File: config.mk
export PLATFORM = asap7
export DESIGN_NAME = key_event_decoder
export DESIGN_NICKNAME = d
export VERILOG_FILES = /design/src/rtl/key_event_decoder_pkg.sv /design/src/rtl/key_event_decoder.sv
export SDC_FILE = /design/constraint.sdc
export NUM_CORES = 1
export LEC_CHECK = 0
export BUFFER_PORTS_ARGS = -buffer_cell BUFx2_ASAP7_75t_R
export CAP_MARGIN = 20
export CORE_MARGIN = 2.5
export CORE_UTILIZATION = 50
export CORNER = BC
export DETAILED_ROUTE_END_ITERATION = 10
export GPL_ROUTABILITY_DRIVEN = 0
export PLACE_DENSITY = 0.69
export SYNTH_ARGS = -nofsm -noshare
export SYNTH_HDL_FRONTEND = slang
export SYNTH_SLANG_ARGS = --single-unit
export TNS_END_PERCENT = 1
File: constraint.sdc
# times in ps, capacitances in fF
create_clock -name Clk -period 330 [get_ports Clk]
set_input_delay 33 -clock Clk [delete_from_list [all_inputs] [get_ports Clk]]
set_output_delay 33 -clock Clk [all_outputs]
set_load 0.5 [all_outputs]
File: src/rtl/key_event_decoder_pkg.sv
// key_event_decoder_pkg
//   Shared definitions for the key handling slice (key_filter,
//   key_event_decoder, led_ctrl):
//   - 3-bit gesture FSM state encodings
//   - system clock frequency and a ms-to-cycles helper
//   - clog2 / max3 constant functions used to size counters
//   - packed struct grouping the four one-cycle gesture events
package key_event_decoder_pkg;

  localparam int unsigned CLK_FREQ_HZ = 50_000_000;

  localparam logic [2:0] S_IDLE      = 3'd0;
  localparam logic [2:0] S_PRESS1    = 3'd1;
  localparam logic [2:0] S_WAIT2     = 3'd2;
  localparam logic [2:0] S_DBL_HELD  = 3'd3;
  localparam logic [2:0] S_LONG_HOLD = 3'd4;

  typedef struct packed {
    logic short_press;
    logic dbl_click;
    logic long_press;
    logic repeat_tick;
  } evt_t;

  // Divide first so the intermediate product stays within 32 bits.
  function automatic int unsigned ms_to_cyc(input int unsigned ms);
    return (CLK_FREQ_HZ / 1000) * ms;
  endfunction

  function automatic int unsigned clog2(input int unsigned v);
    int unsigned r;
    r = 0;
    while ((64'd1 << r) < 64'(v)) r = r + 1;
    return r;
  endfunction

  function automatic int unsigned max3(input int unsigned a, input int unsigned b,
                                       input int unsigned c);
    int unsigned m;
    m = (a > b) ? a : b;
    return (m > c) ? m : c;
  endfunction

endpackage

File: src/rtl/key_event_decoder.sv
// key_event_decoder
//   Per-key gesture classifier fed by key_filter. Turns debounced edges
//   into one-cycle pulses for short press, double click, long press and
//   auto-repeat, plus a registered "held" level.
//
// Ports
//   Clk         system clock
//   Rst_n       asynchronous active-low reset; aborts any gesture silently
//   key_flag    one-cycle pulse on every debounced edge
//   key_state   debounced level, 0 = pressed, 1 = released
//   evt_short   pulse: single short press completed (after the double window)
//   evt_double  pulse: second press inside the double-click window
//   evt_long    pulse: press held for LONG_CYC cycles
//   evt_repeat  pulse: every REP_CYC cycles while a long press is held
//   held        ~key_state delayed by one cycle
//
// Timing (flag present in cycle t):
//   evt_double in t+1, evt_long in t+LONG_CYC, evt_short in t+DBL_CYC
//   after the release, first evt_repeat REP_CYC after evt_long.
module key_event_decoder
  import key_event_decoder_pkg::*;
#(
  parameter int unsigned LONG_CYC = ms_to_cyc(1000),
  parameter int unsigned DBL_CYC  = ms_to_cyc(300),
  parameter int unsigned REP_CYC  = ms_to_cyc(200)
) (
  input  logic Clk,
  input  logic Rst_n,
  input  logic key_flag,
  input  logic key_state,
  output logic evt_short,
  output logic evt_double,
  output logic evt_long,
  output logic evt_repeat,
  output logic held
);

  localparam int unsigned CNT_W = clog2(max3(LONG_CYC, DBL_CYC, REP_CYC));

  localparam logic [CNT_W-1:0] LONG_TC = CNT_W'(LONG_CYC - 1);
  localparam logic [CNT_W-1:0] DBL_TC  = CNT_W'(DBL_CYC - 1);
  localparam logic [CNT_W-1:0] REP_TC  = CNT_W'(REP_CYC - 1);
  localparam logic [CNT_W-1:0] CNT_ONE = CNT_W'(1);

  generate
    if (LONG_CYC < 2 || DBL_CYC < 2 || REP_CYC < 2) begin : g_param_check
      $error("key_event_decoder: LONG_CYC, DBL_CYC and REP_CYC must all be >= 2");
    end
  endgenerate

  logic             press_edge;
  logic             release_edge;
  logic [2:0]       state;
  logic [2:0]       state_nxt;
  logic [CNT_W-1:0] cnt;
  logic [CNT_W-1:0] cnt_nxt;
  evt_t             evt;
  evt_t             evt_nxt;

  assign press_edge   = key_flag & ~key_state;
  assign release_edge = key_flag &  key_state;

  // The counter holds the number of cycles elapsed in the timed phase.
  // On an edge-driven entry (PRESS1, WAIT2) the flag cycle itself is the
  // first elapsed cycle, so the counter is loaded with 1; that makes a
  // phase last exactly its parameter measured from the flag. LONG_HOLD is
  // entered on a terminal count and restarts from 0, which gives a period
  // of exactly REP_CYC between evt_long and each evt_repeat.
  always_comb begin
    // NOTE: every signal written here gets a default first; a path that
    // leaves one unassigned would otherwise infer a latch.
    state_nxt = state;
    cnt_nxt   = cnt;
    evt_nxt   = '0;
    unique case (state)
      S_IDLE: begin
        cnt_nxt = '0;
        if (press_edge) begin
          state_nxt = S_PRESS1;
          cnt_nxt   = CNT_ONE;
        end
      end
      S_PRESS1: begin
        if (release_edge) begin
          state_nxt = S_WAIT2;
          cnt_nxt   = CNT_ONE;
        end else if (cnt == LONG_TC) begin
          state_nxt          = S_LONG_HOLD;
          cnt_nxt            = '0;
          evt_nxt.long_press = 1'b1;
        end else begin
          cnt_nxt = cnt + CNT_ONE;
        end
      end
      S_WAIT2: begin
        if (press_edge) begin
          state_nxt         = S_DBL_HELD;
          cnt_nxt           = '0;
          evt_nxt.dbl_click = 1'b1;
        end else if (cnt == DBL_TC) begin
          state_nxt           = S_IDLE;
          cnt_nxt             = '0;
          evt_nxt.short_press = 1'b1;
        end else begin
          cnt_nxt = cnt + CNT_ONE;
        end
      end
      S_DBL_HELD: begin
        cnt_nxt = '0;
        if (release_edge) state_nxt = S_IDLE;
      end
      S_LONG_HOLD: begin
        if (release_edge) begin
          state_nxt = S_IDLE;
          cnt_nxt   = '0;
        end else if (cnt == REP_TC) begin
          cnt_nxt             = '0;
          evt_nxt.repeat_tick = 1'b1;
        end else begin
          cnt_nxt = cnt + CNT_ONE;
        end
      end
      default: begin
        state_nxt = S_IDLE;
        cnt_nxt   = '0;
      end
    endcase
  end

  always_ff @(posedge Clk or negedge Rst_n) begin
    if (!Rst_n) begin
      state <= S_IDLE;
      cnt   <= '0;
      evt   <= '0;
      held  <= 1'b0;
    end else begin
      // NOTE: non-blocking assignments so every register samples the
      // values from before this edge, independent of statement order.
      state <= state_nxt;
      cnt   <= cnt_nxt;
      evt   <= evt_nxt;
      held  <= ~key_state;
    end
  end

  assign evt_short  = evt.short_press;
  assign evt_double = evt.dbl_click;
  assign evt_long   = evt.long_press;
  assign evt_repeat = evt.repeat_tick;

endmodule
-- Word-level counts from Yosys, hierarchy flattened
Cells that the tools add are included.
- memories kept: 0
- ROM bits: 0
- output and inout port bits: 5
- input bits: 4
- memory bits (writable): 0
- latch bits: 0
- flip-flop bits (word level): 34
- equal/unequal tests: 11
- magnitude comparators: 0
- bitwise operators: 3
- mux-type cells: 25
- shift-type cells: 0
- multiply operators: 0
- add/subtract/negate cells: 1
- div/mod/pow operators: 0
- reduce and logical (&&, ||, !) cells: 3
- operator list (cell ; number):
    two-way mux 26 bit ; 6
    one-hot mux 26 bit (4 select lines) ; 1
    equality test 26 x 24 -> 1 bit (second input constant) ; 2
    adder 26 x 1 -> 26 bit (second input constant) ; 1
    equality test 26 bit (second input constant) ; 1
    two-way mux 3 bit ; 6
    one-hot mux 3 bit (4 select lines) ; 1
    two-way mux 1 bit ; 10
    equality test 3 x 2 -> 1 bit (second input constant) ; 2
    inequality test 3 bit (second input constant) ; 2
    AND reduction 4 bit ; 1
    equality test 3 x 1 -> 1 bit (second input constant) ; 1
    equality test 3 bit (second input constant) ; 1
    logical NOT 3 bit ; 1
    AND 1 bit ; 2
    two-way mux 2 bit ; 1
    inequality test 2 x 1 -> 1 bit (second input constant) ; 1
    inequality test 2 bit (second input constant) ; 1
    OR reduction 2 bit ; 1
    NOT 1 bit ; 1

-- Depth between registers and ports, before layout
Gate-level depths: netlist (run 1).
- depth in word-level cells: 4
- mapped depth: 8
- mapped depth without buffers: 6

-- Worst setup path before layout (run 1)
No wires, ideal clock.
- kind: register to register
- start: register cnt[0]
- end: register cnt[19]
- cell stages (with the launch flop): 8
- path slack: 58.2 ps
- arrival: 257.2 ps
- data required time: 315.4 ps
- cells stage by stage: DFFASRHQNx1 OR5x1 BUFx6f OR4x2 OR5x2 OR3x2 XOR2x2 AND2x4
- cells in the longest elaborated chain, start to end: 4
- ends and longest elaborated chain (item ; RTL line ; text):
    start, declared ; key_event_decoder.sv:55 ; logic [CNT_W-1:0] cnt;
    start signal, assigned ; key_event_decoder.sv:140 ; cnt <= cnt_nxt;
    adder 26 x 1 -> 26 bit, or another cell as far along ; key_event_decoder.sv:92, key_event_decoder.sv:105, key_event_decoder.sv:120 ;
    two-way mux 26 bit, on equally long branches ; key_event_decoder.sv:116, key_event_decoder.sv:87, key_event_decoder.sv:100 ;
    two-way mux 26 bit, on equally long branches ; key_event_decoder.sv:113, key_event_decoder.sv:84, key_event_decoder.sv:96 ;
    one-hot mux 26 bit (4 select lines) (*) ; key_event_decoder.sv:75 ; unique case (state)
    via cnt_nxt[19] ; key_event_decoder.sv:56 ; logic [CNT_W-1:0] cnt_nxt;
The timed path passes the listed nets; every way through them passes the cells marked *.
A chain may end at the register's enable or synchronous reset.

-- Worst setup path in the final report (run 1)
Same ends and word-level chain as after synthesis.

==> impl_metrics.json, run 1 <==
{
  "status": "finished, final reports clean",
  "initial_core_util": 0.524,
  "critPathMaxFanout": 6,
  "wire_per_inst_um": 1.60,
  "place_area_um2": 29.7,
  "post-synth-top-area-cell": "DFFASRHQNx1",
  "grt_pass1_wl_um": 742,
  "yosysTopAreaCellShare": 0.488,
  "worstPathRequired_ps": 355,
  "timing.fmax_mhz": 3670,
  "ant_nets": 0,
  "end_kind": "flop",
  "r2r-end": "cnt[19]",
  "synth_ff_type": "DFFASRHQNx1",
  "r2r_cells": 6,
  "io_buffer_count": 8,
  "detail_route.first_pass.iterations": 3,
  "hold-worst-slack_ps": 1.08,
  "hp-start": "key_state",
  "ys_warn_count": 1,
  "synth_commonest_cells": "34 x DFFASRHQNx1, 19 x AND3x1, 17 x INVx1",
  "crit_family": "simple AND/OR/NAND/NOR gates",
  "cts_tree": "built",
  "powerDensity_nw_per_um2": 10700,
  "synth_area_um2": 26.4,
  "nets": 226,
  "die-width_um": 12.3,
  "finalWirelength_um": 440,
  "grt_pass1_vias": 1648,
  "area_growth_pct": 15.8,
  "stdcell_count": 275,
  "cts_buffers": 5,
  "first_iter_violations": 52,
  "design_area_um2": 30.6,
  "fin_skew_ps": 4.34,
  "hold_end": "held",
  "grt_usage": 0.0365,
  "die-area_um2": 150,
  "min_path_type": "primary input to flop",
  "rrSetupSlack_ps": 58,
  "synth_area_leaders": "DFFASRHQNx1 49%, AND3x1 6.3%, NAND2x1 4.6%",
  "rsz0062_at_grt": "no",
  "m2_length_um": 170,
  "critPathSlowestCell": "DFFASRHQNx1",
  "netlist_instances": 177,
  "finalHoldViolations": 0,
  "die_h_um": 12.3,
  "relSlewSlack": 0.671,
  "syn_avg_cell_area_um2": 0.149,
  "drv_cap": 0,
  "worstSetupPathType": "flop to flop",
  "overflow": 0,
  "wl_m4_um": 34,
  "clockBufferDepth": 2,
  "clock-sinks": 34,
  "ys_ff_latch": 34,
  "leakage_nw": 13.7,
  "setup_violations": 0,
  "arrival_ps": 297,
  "worst_pin_slew_ps": 105,
  "layout_min_cycle_time_ps": 272,
  "dp_cells": 267,
  "grt_max_degree": 35,
  "vdd_drop_max_mv": 3.49,
  "vias_per_cell": 6.35,
  "utilization": 0.607,
  "htree_levels": 2,
  "drc": 0,
  "clk_pin_slew_worst_paths_ps": 27,
  "async_flop_share": 1.00,
  "cts_setup_buffers": 0,
  "cp_num_buf_inv": 0,
  "drv_slew": 0,
  "num_rows": 26,
  "tns_ps": 0,
  "yosysUniqueCellTypes": 32,
  "cts-root-buf": "BUFx2",
  "max_stage_delay_ps": 60,
  "critPathLaunchType": "flop",
  "holdBufCountCts": 0,
  "hpwl_um": 331,
  "worstPathCellList": "OR5x1 -> OR4x2 -> OR5x2 -> OR3x2 -> XOR2x2 -> AND2x4",
  "yosysMostFrequentCell": "DFFASRHQNx1",
  "ios": 9,
  "core_area_um2": 50.4,
  "insertion_delay_ps": 39,
  "yosysSeqAreaShare": 0.488,
  "finalCritPeriodShare": 0.825,
  "antenna_cells": 0,
  "r2r_start": "cnt[0]",
  "fill_cells": 246,
  "drive_gt1_frac": 0.242,
  "hold_depth": 2,
  "vias": 1745,
  "cts_resized": 0,
  "m3_length_um": 219
}
## sequential cells by signal, indices dropped and copies added (netlist names)
| signal | count |
|---|---|
| cnt | 26 |
| state | 3 |
| evt_double | 1 |
| evt_long | 1 |
| evt_repeat | 1 |
| evt_short | 1 |
| held | 1 |
## logic make-up (layout without fill, tap and decap cells)
group                     count (synthesis)  after routing  share of synthesized area
xor gates and xnor gates                  6              6                     0.0364
AOI/OAI and AO/OA                        19             19                     0.0762
and+or+nand+nor                          95             95                      0.353
other                                     1             34                    0.00166
buffers and inverters                    22             35                     0.0447
DFF                                      34             34                      0.488
## where the power goes
group | switching [mW] | internal (mW) | leakage, nW | total (mW)
combinational | 0.0495 | 0.0369 | 9.58 | 0.0864
sequential | 0.0169 | 0.105 | 3.45 | 0.122
clock | 0.0545 | 0.0628 | 0.723 | 0.117
total | 0.121 | 0.205 | 13.7 | 0.326
## layout make-up
class	instances	area (µm²)	area share
sequential	34	12.9	0.421
multi-input combinational	120	12.3	0.402
clock inverter	1	0.0729	0.00238
tap	52	1.52	0.0496
inverter	17	0.744	0.0243
clock buffer	7	0.831	0.0272
timing repair buffer	10	0.758	0.0248
tie	34	1.49	0.0486
## worst max path at each step
stage / from / to / slack, ps / depth (start not counted)
global route: cnt[0] / cnt[24] / 53 / 8
floorplan: cnt[0] / cnt[19] / 58 / 7
CTS: cnt[0] / cnt[19] / 60 / 6
finish: cnt[0] / cnt[19] / 58 / 6
detailed placement: cnt[0] / cnt[19] / 66 / 6
global placement: cnt[0] / cnt[19] / 67 / 6
## through the flow
stage	setup WS, ps	power [mW]
6_report	57.8	0.326
3_5_place_dp	65.6	0.211
2_1_floorplan	58.2	0.199
5_1_grt	53.3	0.337
4_1_cts	60.3	0.326
3_3_place_gp	67.2	0.209
## per-layer routing
metal  track usage  up-vias  part of all wire
M3          0.0739       93              0.50
M5          0.0116        0             0.036
M7               0        -                 0
M4          0.0138       13             0.077
M6               0        0                 0
M1               -      670                 -
M2          0.0779      969              0.39
## cells in the final DEF (no fill, tap or decap)
| cell type | netlist | routed |
|---|---|---|
| AND2x2 | 9 | 9 |
| AND2x4 | 1 | 1 |
| AND3x1 | 19 | 19 |
| AND3x2 | 1 | 1 |
| AND4x1 | 10 | 10 |
| AND5x1 | 3 | 3 |
| AO21x1 | 6 | 6 |
| AO22x1 | 1 | 1 |
| AO32x1 | 1 | 1 |
| BUFx12 | 0 | 2 |
| BUFx2 | 4 | 13 |
| BUFx3 | 0 | 2 |
| DFFASRHQNx1 | 34 | 34 |
| INVx1 | 17 | 17 |
| INVx3 | 0 | 1 |
| NAND2x1 | 14 | 14 |
| NAND3x1 | 1 | 1 |
| NOR2x1 | 8 | 8 |
| NOR3x1 | 3 | 3 |
| OA211x2 | 1 | 1 |
| OA21x2 | 3 | 3 |
| OAI21x1 | 7 | 7 |
| OR2x2 | 7 | 7 |
| OR2x4 | 1 | 1 |
| OR3x1 | 4 | 4 |
| OR3x2 | 2 | 2 |
| OR3x4 | 3 | 3 |
| OR4x1 | 4 | 4 |
| OR4x2 | 1 | 1 |
| OR5x1 | 3 | 3 |
| OR5x2 | 1 | 1 |
| TIEHIx1 | 1 | 34 |
| XNOR2x2 | 1 | 1 |
| XOR2x2 | 5 | 5 |
Power figures use the tool's default switching activity.
==> run 2, diff against run 1 <==
==> constraint.sdc (replaced) <==
# times in ps, capacitances in fF
create_clock -name Clk -period 270 [get_ports Clk]
set_input_delay 27 -clock Clk [delete_from_list [all_inputs] [get_ports Clk]]
set_output_delay 27 -clock Clk [all_outputs]
set_load 0.5 [all_outputs]
==> run 2 against run 1 <==
Design area grew 2.0%. Sequential power grew 18%. Largest power group unchanged. Flip-flop and latch count is the same. Global-route usage increased by 0.17 points. Clock skew shrank 0.58 ps. Routed wire length grew 3.4%. Register-to-register slack got worse by 48 ps. Total power is 25% higher. Critical path depth rose by 1. Non-clock buffer count increased by 7.
==> impl_metrics.json, run 2 (synthesis gave the netlist of run 1 again) <==
{
  "drv_cap": 0,
  "worstPathRequired_ps": 296,
  "power.total_uw": 408,
  "clock-sinks": 34,
  "overflow": 0,
  "min_path_type": "primary input to async pin",
  "powerDensity_nw_per_um2": 13100,
  "drc": 0,
  "finalHoldViolations": 0,
  "die_h_um": 12.3,
  "antenna_cells": 0,
  "core_area_um2": 50.4,
  "hpwl_um": 343,
  "cts_tree": "built",
  "multi_input_area_um2": 12.3,
  "critPathSlowestCell": "DFFASRHQNx1",
  "grt_pass1_vias": 1654,
  "vdd_drop_max_mv": 2.87,
  "vias_per_cell": 6.27,
  "end_kind": "flop",
  "largest-register": "cnt",
  "finalWirelength_um": 455,
  "setup_violations": 0,
  "relSlewSlack": 0.637,
  "rsz0062_at_grt": "no",
  "clk_pin_slew_worst_paths_ps": 25,
  "grt_max_degree": 35,
  "leakage_nw": 14.5,
  "most-common-layout-cells": "34 x DFFASRHQNx1, 34 x TIEHIx1, 19 x AND3x1",
  "cts-root-buf": "BUFx2",
  "dp_cells": 273,
  "die-area_um2": 150,
  "timing.fmax_mhz": 3850,
  "fill_cells": 254,
  "tns_ps": 0,
  "worstSetupPathType": "flop to flop",
  "cts_buffers": 5,
  "status": "finished, final reports clean",
  "layout_min_cycle_time_ps": 260,
  "seq_area_um2": 12.9,
  "critPathLaunch": "cnt[2]",
  "critPathLaunchType": "flop",
  "die-width_um": 12.3,
  "insertion_delay_ps": 38,
  "grt_pass1_wl_um": 775,
  "r2r_start": "cnt[2]",
  "largest_reg_flops": 26,
  "top_regs": "cnt x26, state x3",
  "r2r_cells": 7,
  "clockBufferDepth": 2,
  "area_growth_pct": 18.2,
  "stdcell_count": 282,
  "ios": 9,
  "drive_gt1_frac": 0.265,
  "max_stage_delay_ps": 52,
  "hold-worst-slack_ps": 0.212,
  "num_rows": 26,
  "detail_route.first_pass.iterations": 3,
  "nets": 233,
  "first_iter_violations": 56,
  "htree_levels": 2,
  "finalCritPeriodShare": 0.962,
  "io_buffer_count": 8,
  "ant_nets": 0,
  "wire_per_inst_um": 1.61,
  "drv_slew": 0,
  "vias": 1769,
  "grt_usage": 0.0382,
  "initial_core_util": 0.524,
  "worst_pin_slew_ps": 116,
  "arrival_ps": 286,
  "fin_skew_ps": 3.76,
  "worstPathCellList": "OR5x1 -> BUFx3 -> OR3x2 -> OR2x2 -> OR4x1 -> XOR2x2 -> AND2x2",
  "critPathMaxFanout": 8
}
## run 2: cell count changes in the layout (fill, tap and decap cells not counted)
| cell | delta |
|---|---|
| INVx4 | +1 |
| BUFx3 | +5 |
| INVx3 | -1 |
| BUFx8 | +1 |
| BUFx2 | +1 |
| BUFx6f | +1 |
| BUFx12 | -1 |
## run 2: critical path: cells and delay by family (launching register included)
family        cells  cell delay [ps]
xor+xnor          1               29
simple gates      5              143
buf+inv           1               22
flops             1               51
## run 2: timing repair
item | CTS | global route
setup buffers | 0 | 0
hold buffers | 1 | 0
gates resized for setup | 0 | 0
hold endpoints to repair | 1 | 0
## run 2: where the power goes
| group | total [mW] | switching (mW) | internal [mW] |
|---|---|---|---|
| clock | 0.136 | 0.0675 | 0.0689 |
| combinational | 0.127 | 0.0693 | 0.0580 |
| sequential | 0.144 | 0.0151 | 0.129 |
| total | 0.408 | 0.152 | 0.256 |
## run 2: final timing paths
| kind | to | slack [ps] |
|---|---|---|
| max in group asynchronous | cnt[15] | 241 |
| worst min register to register | cnt[2] | 51 |
| worst max register to register | cnt[24] | 10 |
| worst max-delay path | cnt[24] | 10 |
| worst min-delay path | evt_double | 0.2 |
| min in group Clk | held | 8 |
## run 2: per-layer routing
layer	GRT usage	vias to the layer above	wire length (µm)
M2	0.0819	985	169
M7	0	-	0
M4	0.0127	8	35
M3	0.0787	92	235
M6	0	0	0
M5	0.0114	0	15
M1	-	684	-
## run 2: cell type report
class,count,share of cell area
sequential,34,0.413
tie,34,0.0477
clock buffer,7,0.0248
timing repair buffer,17,0.0453
tap,52,0.0486
multi-input combinational,120,0.394
inverter,17,0.0238
clock inverter,1,0.00280
## run 2: through the flow
step | utilization | instance area [µm²] | setup slack [ps]
after global placement | 0.600 | 30.3 | 20.6
after CTS | 0.619 | 31.2 | 12.1
after detailed placement | 0.600 | 30.3 | 16.2
after floorplan | - | 27.8 | 1.43
after global routing | 0.619 | 31.2 | 6.92
final | 0.619 | 31.2 | 10.2
==> run 3, diff against run 2 <==
--- a/config.mk
+++ b/config.mk
@@ -5,6 +5,7 @@
 export SDC_FILE = /design/constraint.sdc
 export NUM_CORES = 1
 export LEC_CHECK = 0
+export ABC_AREA = 1
 export BUFFER_PORTS_ARGS = -buffer_cell BUFx2_ASAP7_75t_R
 export CAP_MARGIN = 20
 export CORE_MARGIN = 2.5
==> run 3 against run 2 <==
Sequential power about the same. Final cell count increased by 31%. Total power increased by 6.0%. Highest routed layer unchanged. Critical path depth increased by 2. Clock power decreased by 20%. Die area increased by 21%. Synthesized area increased by 36%. Synthesized cell count increased by 49%. Critical endpoint is now cnt[18]. Count of clock-buffer cells in the layout decreased by 1.
==> impl_metrics.json, run 3 <==
{
  "status": "finished, final reports clean",
  "worst_pin_slew_ps": 118,
  "rsz0062_at_grt": "no",
  "design_area_um2": 39.9,
  "cts-root-buf": "BUFx2",
  "place_area_um2": 39.2,
  "antenna_cells": 0,
  "yosysMostFrequentCell": "INVx1",
  "io_buffer_count": 8,
  "die-width_um": 13.5,
  "drive_gt1_frac": 0.188,
  "swShare": 0.453,
  "drc": 0,
  "ys_ff_latch": 34,
  "area_growth_pct": 10.7,
  "powerDensity_nw_per_um2": 10800,
  "drv_cap": 0,
  "finalWirelength_um": 579,
  "post-synth-top-area-cell": "DFFASRHQNx1",
  "worstSetupEndpoint": "cnt[18]",
  "most-common-layout-cells": "39 x INVx1, 35 x NAND2x1, 34 x DFFASRHQNx1, 34 x TIEHIx1, 30 x NOR2x1",
  "cts_buffers": 5,
  "yosysSeqAreaShare": 0.358,
  "synth_ff_type": "DFFASRHQNx1",
  "cp_num_buf_inv": 1,
  "r2r-end": "cnt[18]",
  "yosysUniqueCellTypes": 30,
  "intPower_uw": 236,
  "vdd_drop_max_mv": 3.58,
  "vias_per_cell": 5.98,
  "setup_violations": 0,
  "largest-register": "cnt",
  "tns_ps": 0,
  "stdcell_count": 369,
  "critPathLaunch": "cnt[0]",
  "clk_pin_slew_worst_paths_ps": 25,
  "leakage_nw": 18.6,
  "dp_cells": 361,
  "layout_min_cycle_time_ps": 232,
  "grt_pass1_vias": 2035,
  "synth_area_leaders": "DFFASRHQNx1 36%, AOI21x1 9.1%, NAND2x1 8.5%",
  "clockBufferDepth": 2,
  "cts_tree": "built",
  "pwr-share-comb": 0.415,
  "seq_power_share": 0.334,
  "wire_per_inst_um": 1.57,
  "r2r_cells": 9,
  "core_area_um2": 68.2,
  "seq_area_um2": 12.9,
  "synth-xor-area-share": 0.0757,
  "netlist_instances": 263,
  "hold-worst-slack_ps": 2.45,
  "synth_commonest_cells": "39 x INVx1, 35 x NAND2x1, 34 x DFFASRHQNx1",
  "synth-simple-area-share": 0.337,
  "finalCritPeriodShare": 0.860,
  "grt_pass1_wl_um": 972,
  "power.total_uw": 432,
  "critPathSlowestCell": "DFFASRHQNx1",
  "cts_setup_buffers": 0,
  "largest_reg_flops": 26,
  "multi_input_area_um2": 20.2,
  "top_regs": "cnt x26, state x3",
  "critPathMaxFanout": 17,
  "first_iter_violations": 50,
  "max_stage_delay_ps": 57,
  "syn_avg_cell_area_um2": 0.137,
  "detail_route.first_pass.iterations": 3,
  "grt_max_degree": 35,
  "grt_usage": 0.0406,
  "worstPathRequired_ps": 295,
  "synth_area_um2": 36.0,
  "num_rows": 30,
  "ys_warn_count": 1,
  "ant_nets": 0,
  "min_path_type": "primary input to async pin",
  "synthAdderAreaFrac": 0,
  "end_kind": "flop",
  "crit_family": "simple AND/OR/NAND/NOR gates",
  "r2r_start": "cnt[0]",
  "vias": 2206,
  "async_flop_share": 1.00,
  "rrSetupSlack_ps": 38,
  "arrival_ps": 258,
  "synth_comb_area_leader": "simple AND/OR/NAND/NOR gates",
  "worstSetupPathType": "flop to flop",
  "die-area_um2": 182,
  "yosysTopAreaCellShare": 0.358,
  "worstPathCellList": "NOR2x2 -> NAND2x2 -> NOR2x2 -> NAND2x2 -> NOR2x2 -> NAND2x2 -> AOI21x1 -> BUFx6f -> AOI21x1",
  "timing.fmax_mhz": 4310,
  "initial_core_util": 0.528,
  "hpwl_um": 452,
  "critPathLaunchType": "flop",
  "clkPwrFrac": 0.251,
  "ios": 9,
  "synth_compound_area_frac": 0.147,
  "finalHoldViolations": 0,
  "htree_levels": 2,
  "holdBufCountCts": 1,
  "drv_slew": 0,
  "clock-sinks": 34,
  "cp_num_cells": 9,
  "cts_resized": 0,
  "final_common_cell": "INVx1",
  "die_h_um": 13.5,
  "fill_cells": 377,
  "relSlewSlack": 0.632,
  "fin_skew_ps": 3.57,
  "insertion_delay_ps": 39,
  "overflow": 0,
  "power.switching_uw": 196,
  "nets": 313
}
run 3: changes by cell type after synthesis, sizes merged, moves of 5 or more:
cell	change
AND3	-10
AND4	-5
AOI21	+28
INV	+24
NAND2	+24
NAND3	+13
NOR2	+26
OR2	-7
OR3	-8
XOR2	+7
run 3: power groups by stage:
stage / Sequential, mW / Clock [mW] / Combinational, mW
detailed placement: 0.149 / 0 / 0.179
finish: 0.144 / 0.109 / 0.179
global route: 0.145 / 0.116 / 0.189
floorplan: 0.146 / 0 / 0.191
global placement: 0.148 / 0 / 0.179
CTS: 0.144 / 0.110 / 0.180
run 3: worst min-delay path by stage:
| stage | depth (start not counted) | from | endpoint | slack [ps] |
|---|---|---|---|---|
| 3_5_place_dp | 2 | key_state | held | 39 |
| 5_1_grt | 1 | Rst_n | evt_double | 4 |
| 3_3_place_gp | 2 | key_state | held | 39 |
| 4_1_cts | 1 | Rst_n | state[1] | 5 |
| 6_report | 1 | Rst_n | cnt[3] | 2 |
| 2_1_floorplan | 0 | Rst_n | cnt[0] | 10 |
run 3: cells by family (layout without fill, tap and decap cells):
| family | after synthesis | count (layout) |
|---|---|---|
| xor+xnor | 17 | 17 |
| buf+inv | 49 | 62 |
| compound gates | 46 | 46 |
| other cells | 1 | 34 |
| simple gates | 116 | 116 |
| flops | 34 | 34 |
run 3: worst reg2reg max path, stage delays in order (launching register included):
cell         delay (ps)
DFFASRHQNx1          57
NOR2x2               21
NAND2x2              18
NOR2x2               15
NAND2x2              15
NOR2x2               12
NAND2x2              14
AOI21x1              20
BUFx6f               26
AOI21x1              22
run 3: final cells by class:
class	count	share of cell area
Clock inverter	1	0.00183
Tap cell	60	0.0439
Tie cell	34	0.0373
Inverter	41	0.0457
Multi-Input combinational cell	179	0.506
Clock buffer	6	0.0135
Sequential cell	34	0.323
Timing Repair Buffer	14	0.0289
run 3: stage by stage:
| stage | setup slack, ps | util |
|---|---|---|
| after floorplan | 63.3 | - |
| after global routing | 28.7 | 0.585 |
| final | 37.7 | 0.585 |
| after detailed placement | 44.3 | 0.575 |
| after CTS | 41.0 | 0.585 |
| after global placement | 46.7 | 0.575 |
run 3: routing by layer:
layer | GRT usage | wire, µm
M5 | 0.0105 | 12
M3 | 0.0751 | 275
M7 | 0 | 0
M4 | 0.0105 | 31
M6 | 0 | 0
M2 | 0.101 | 259
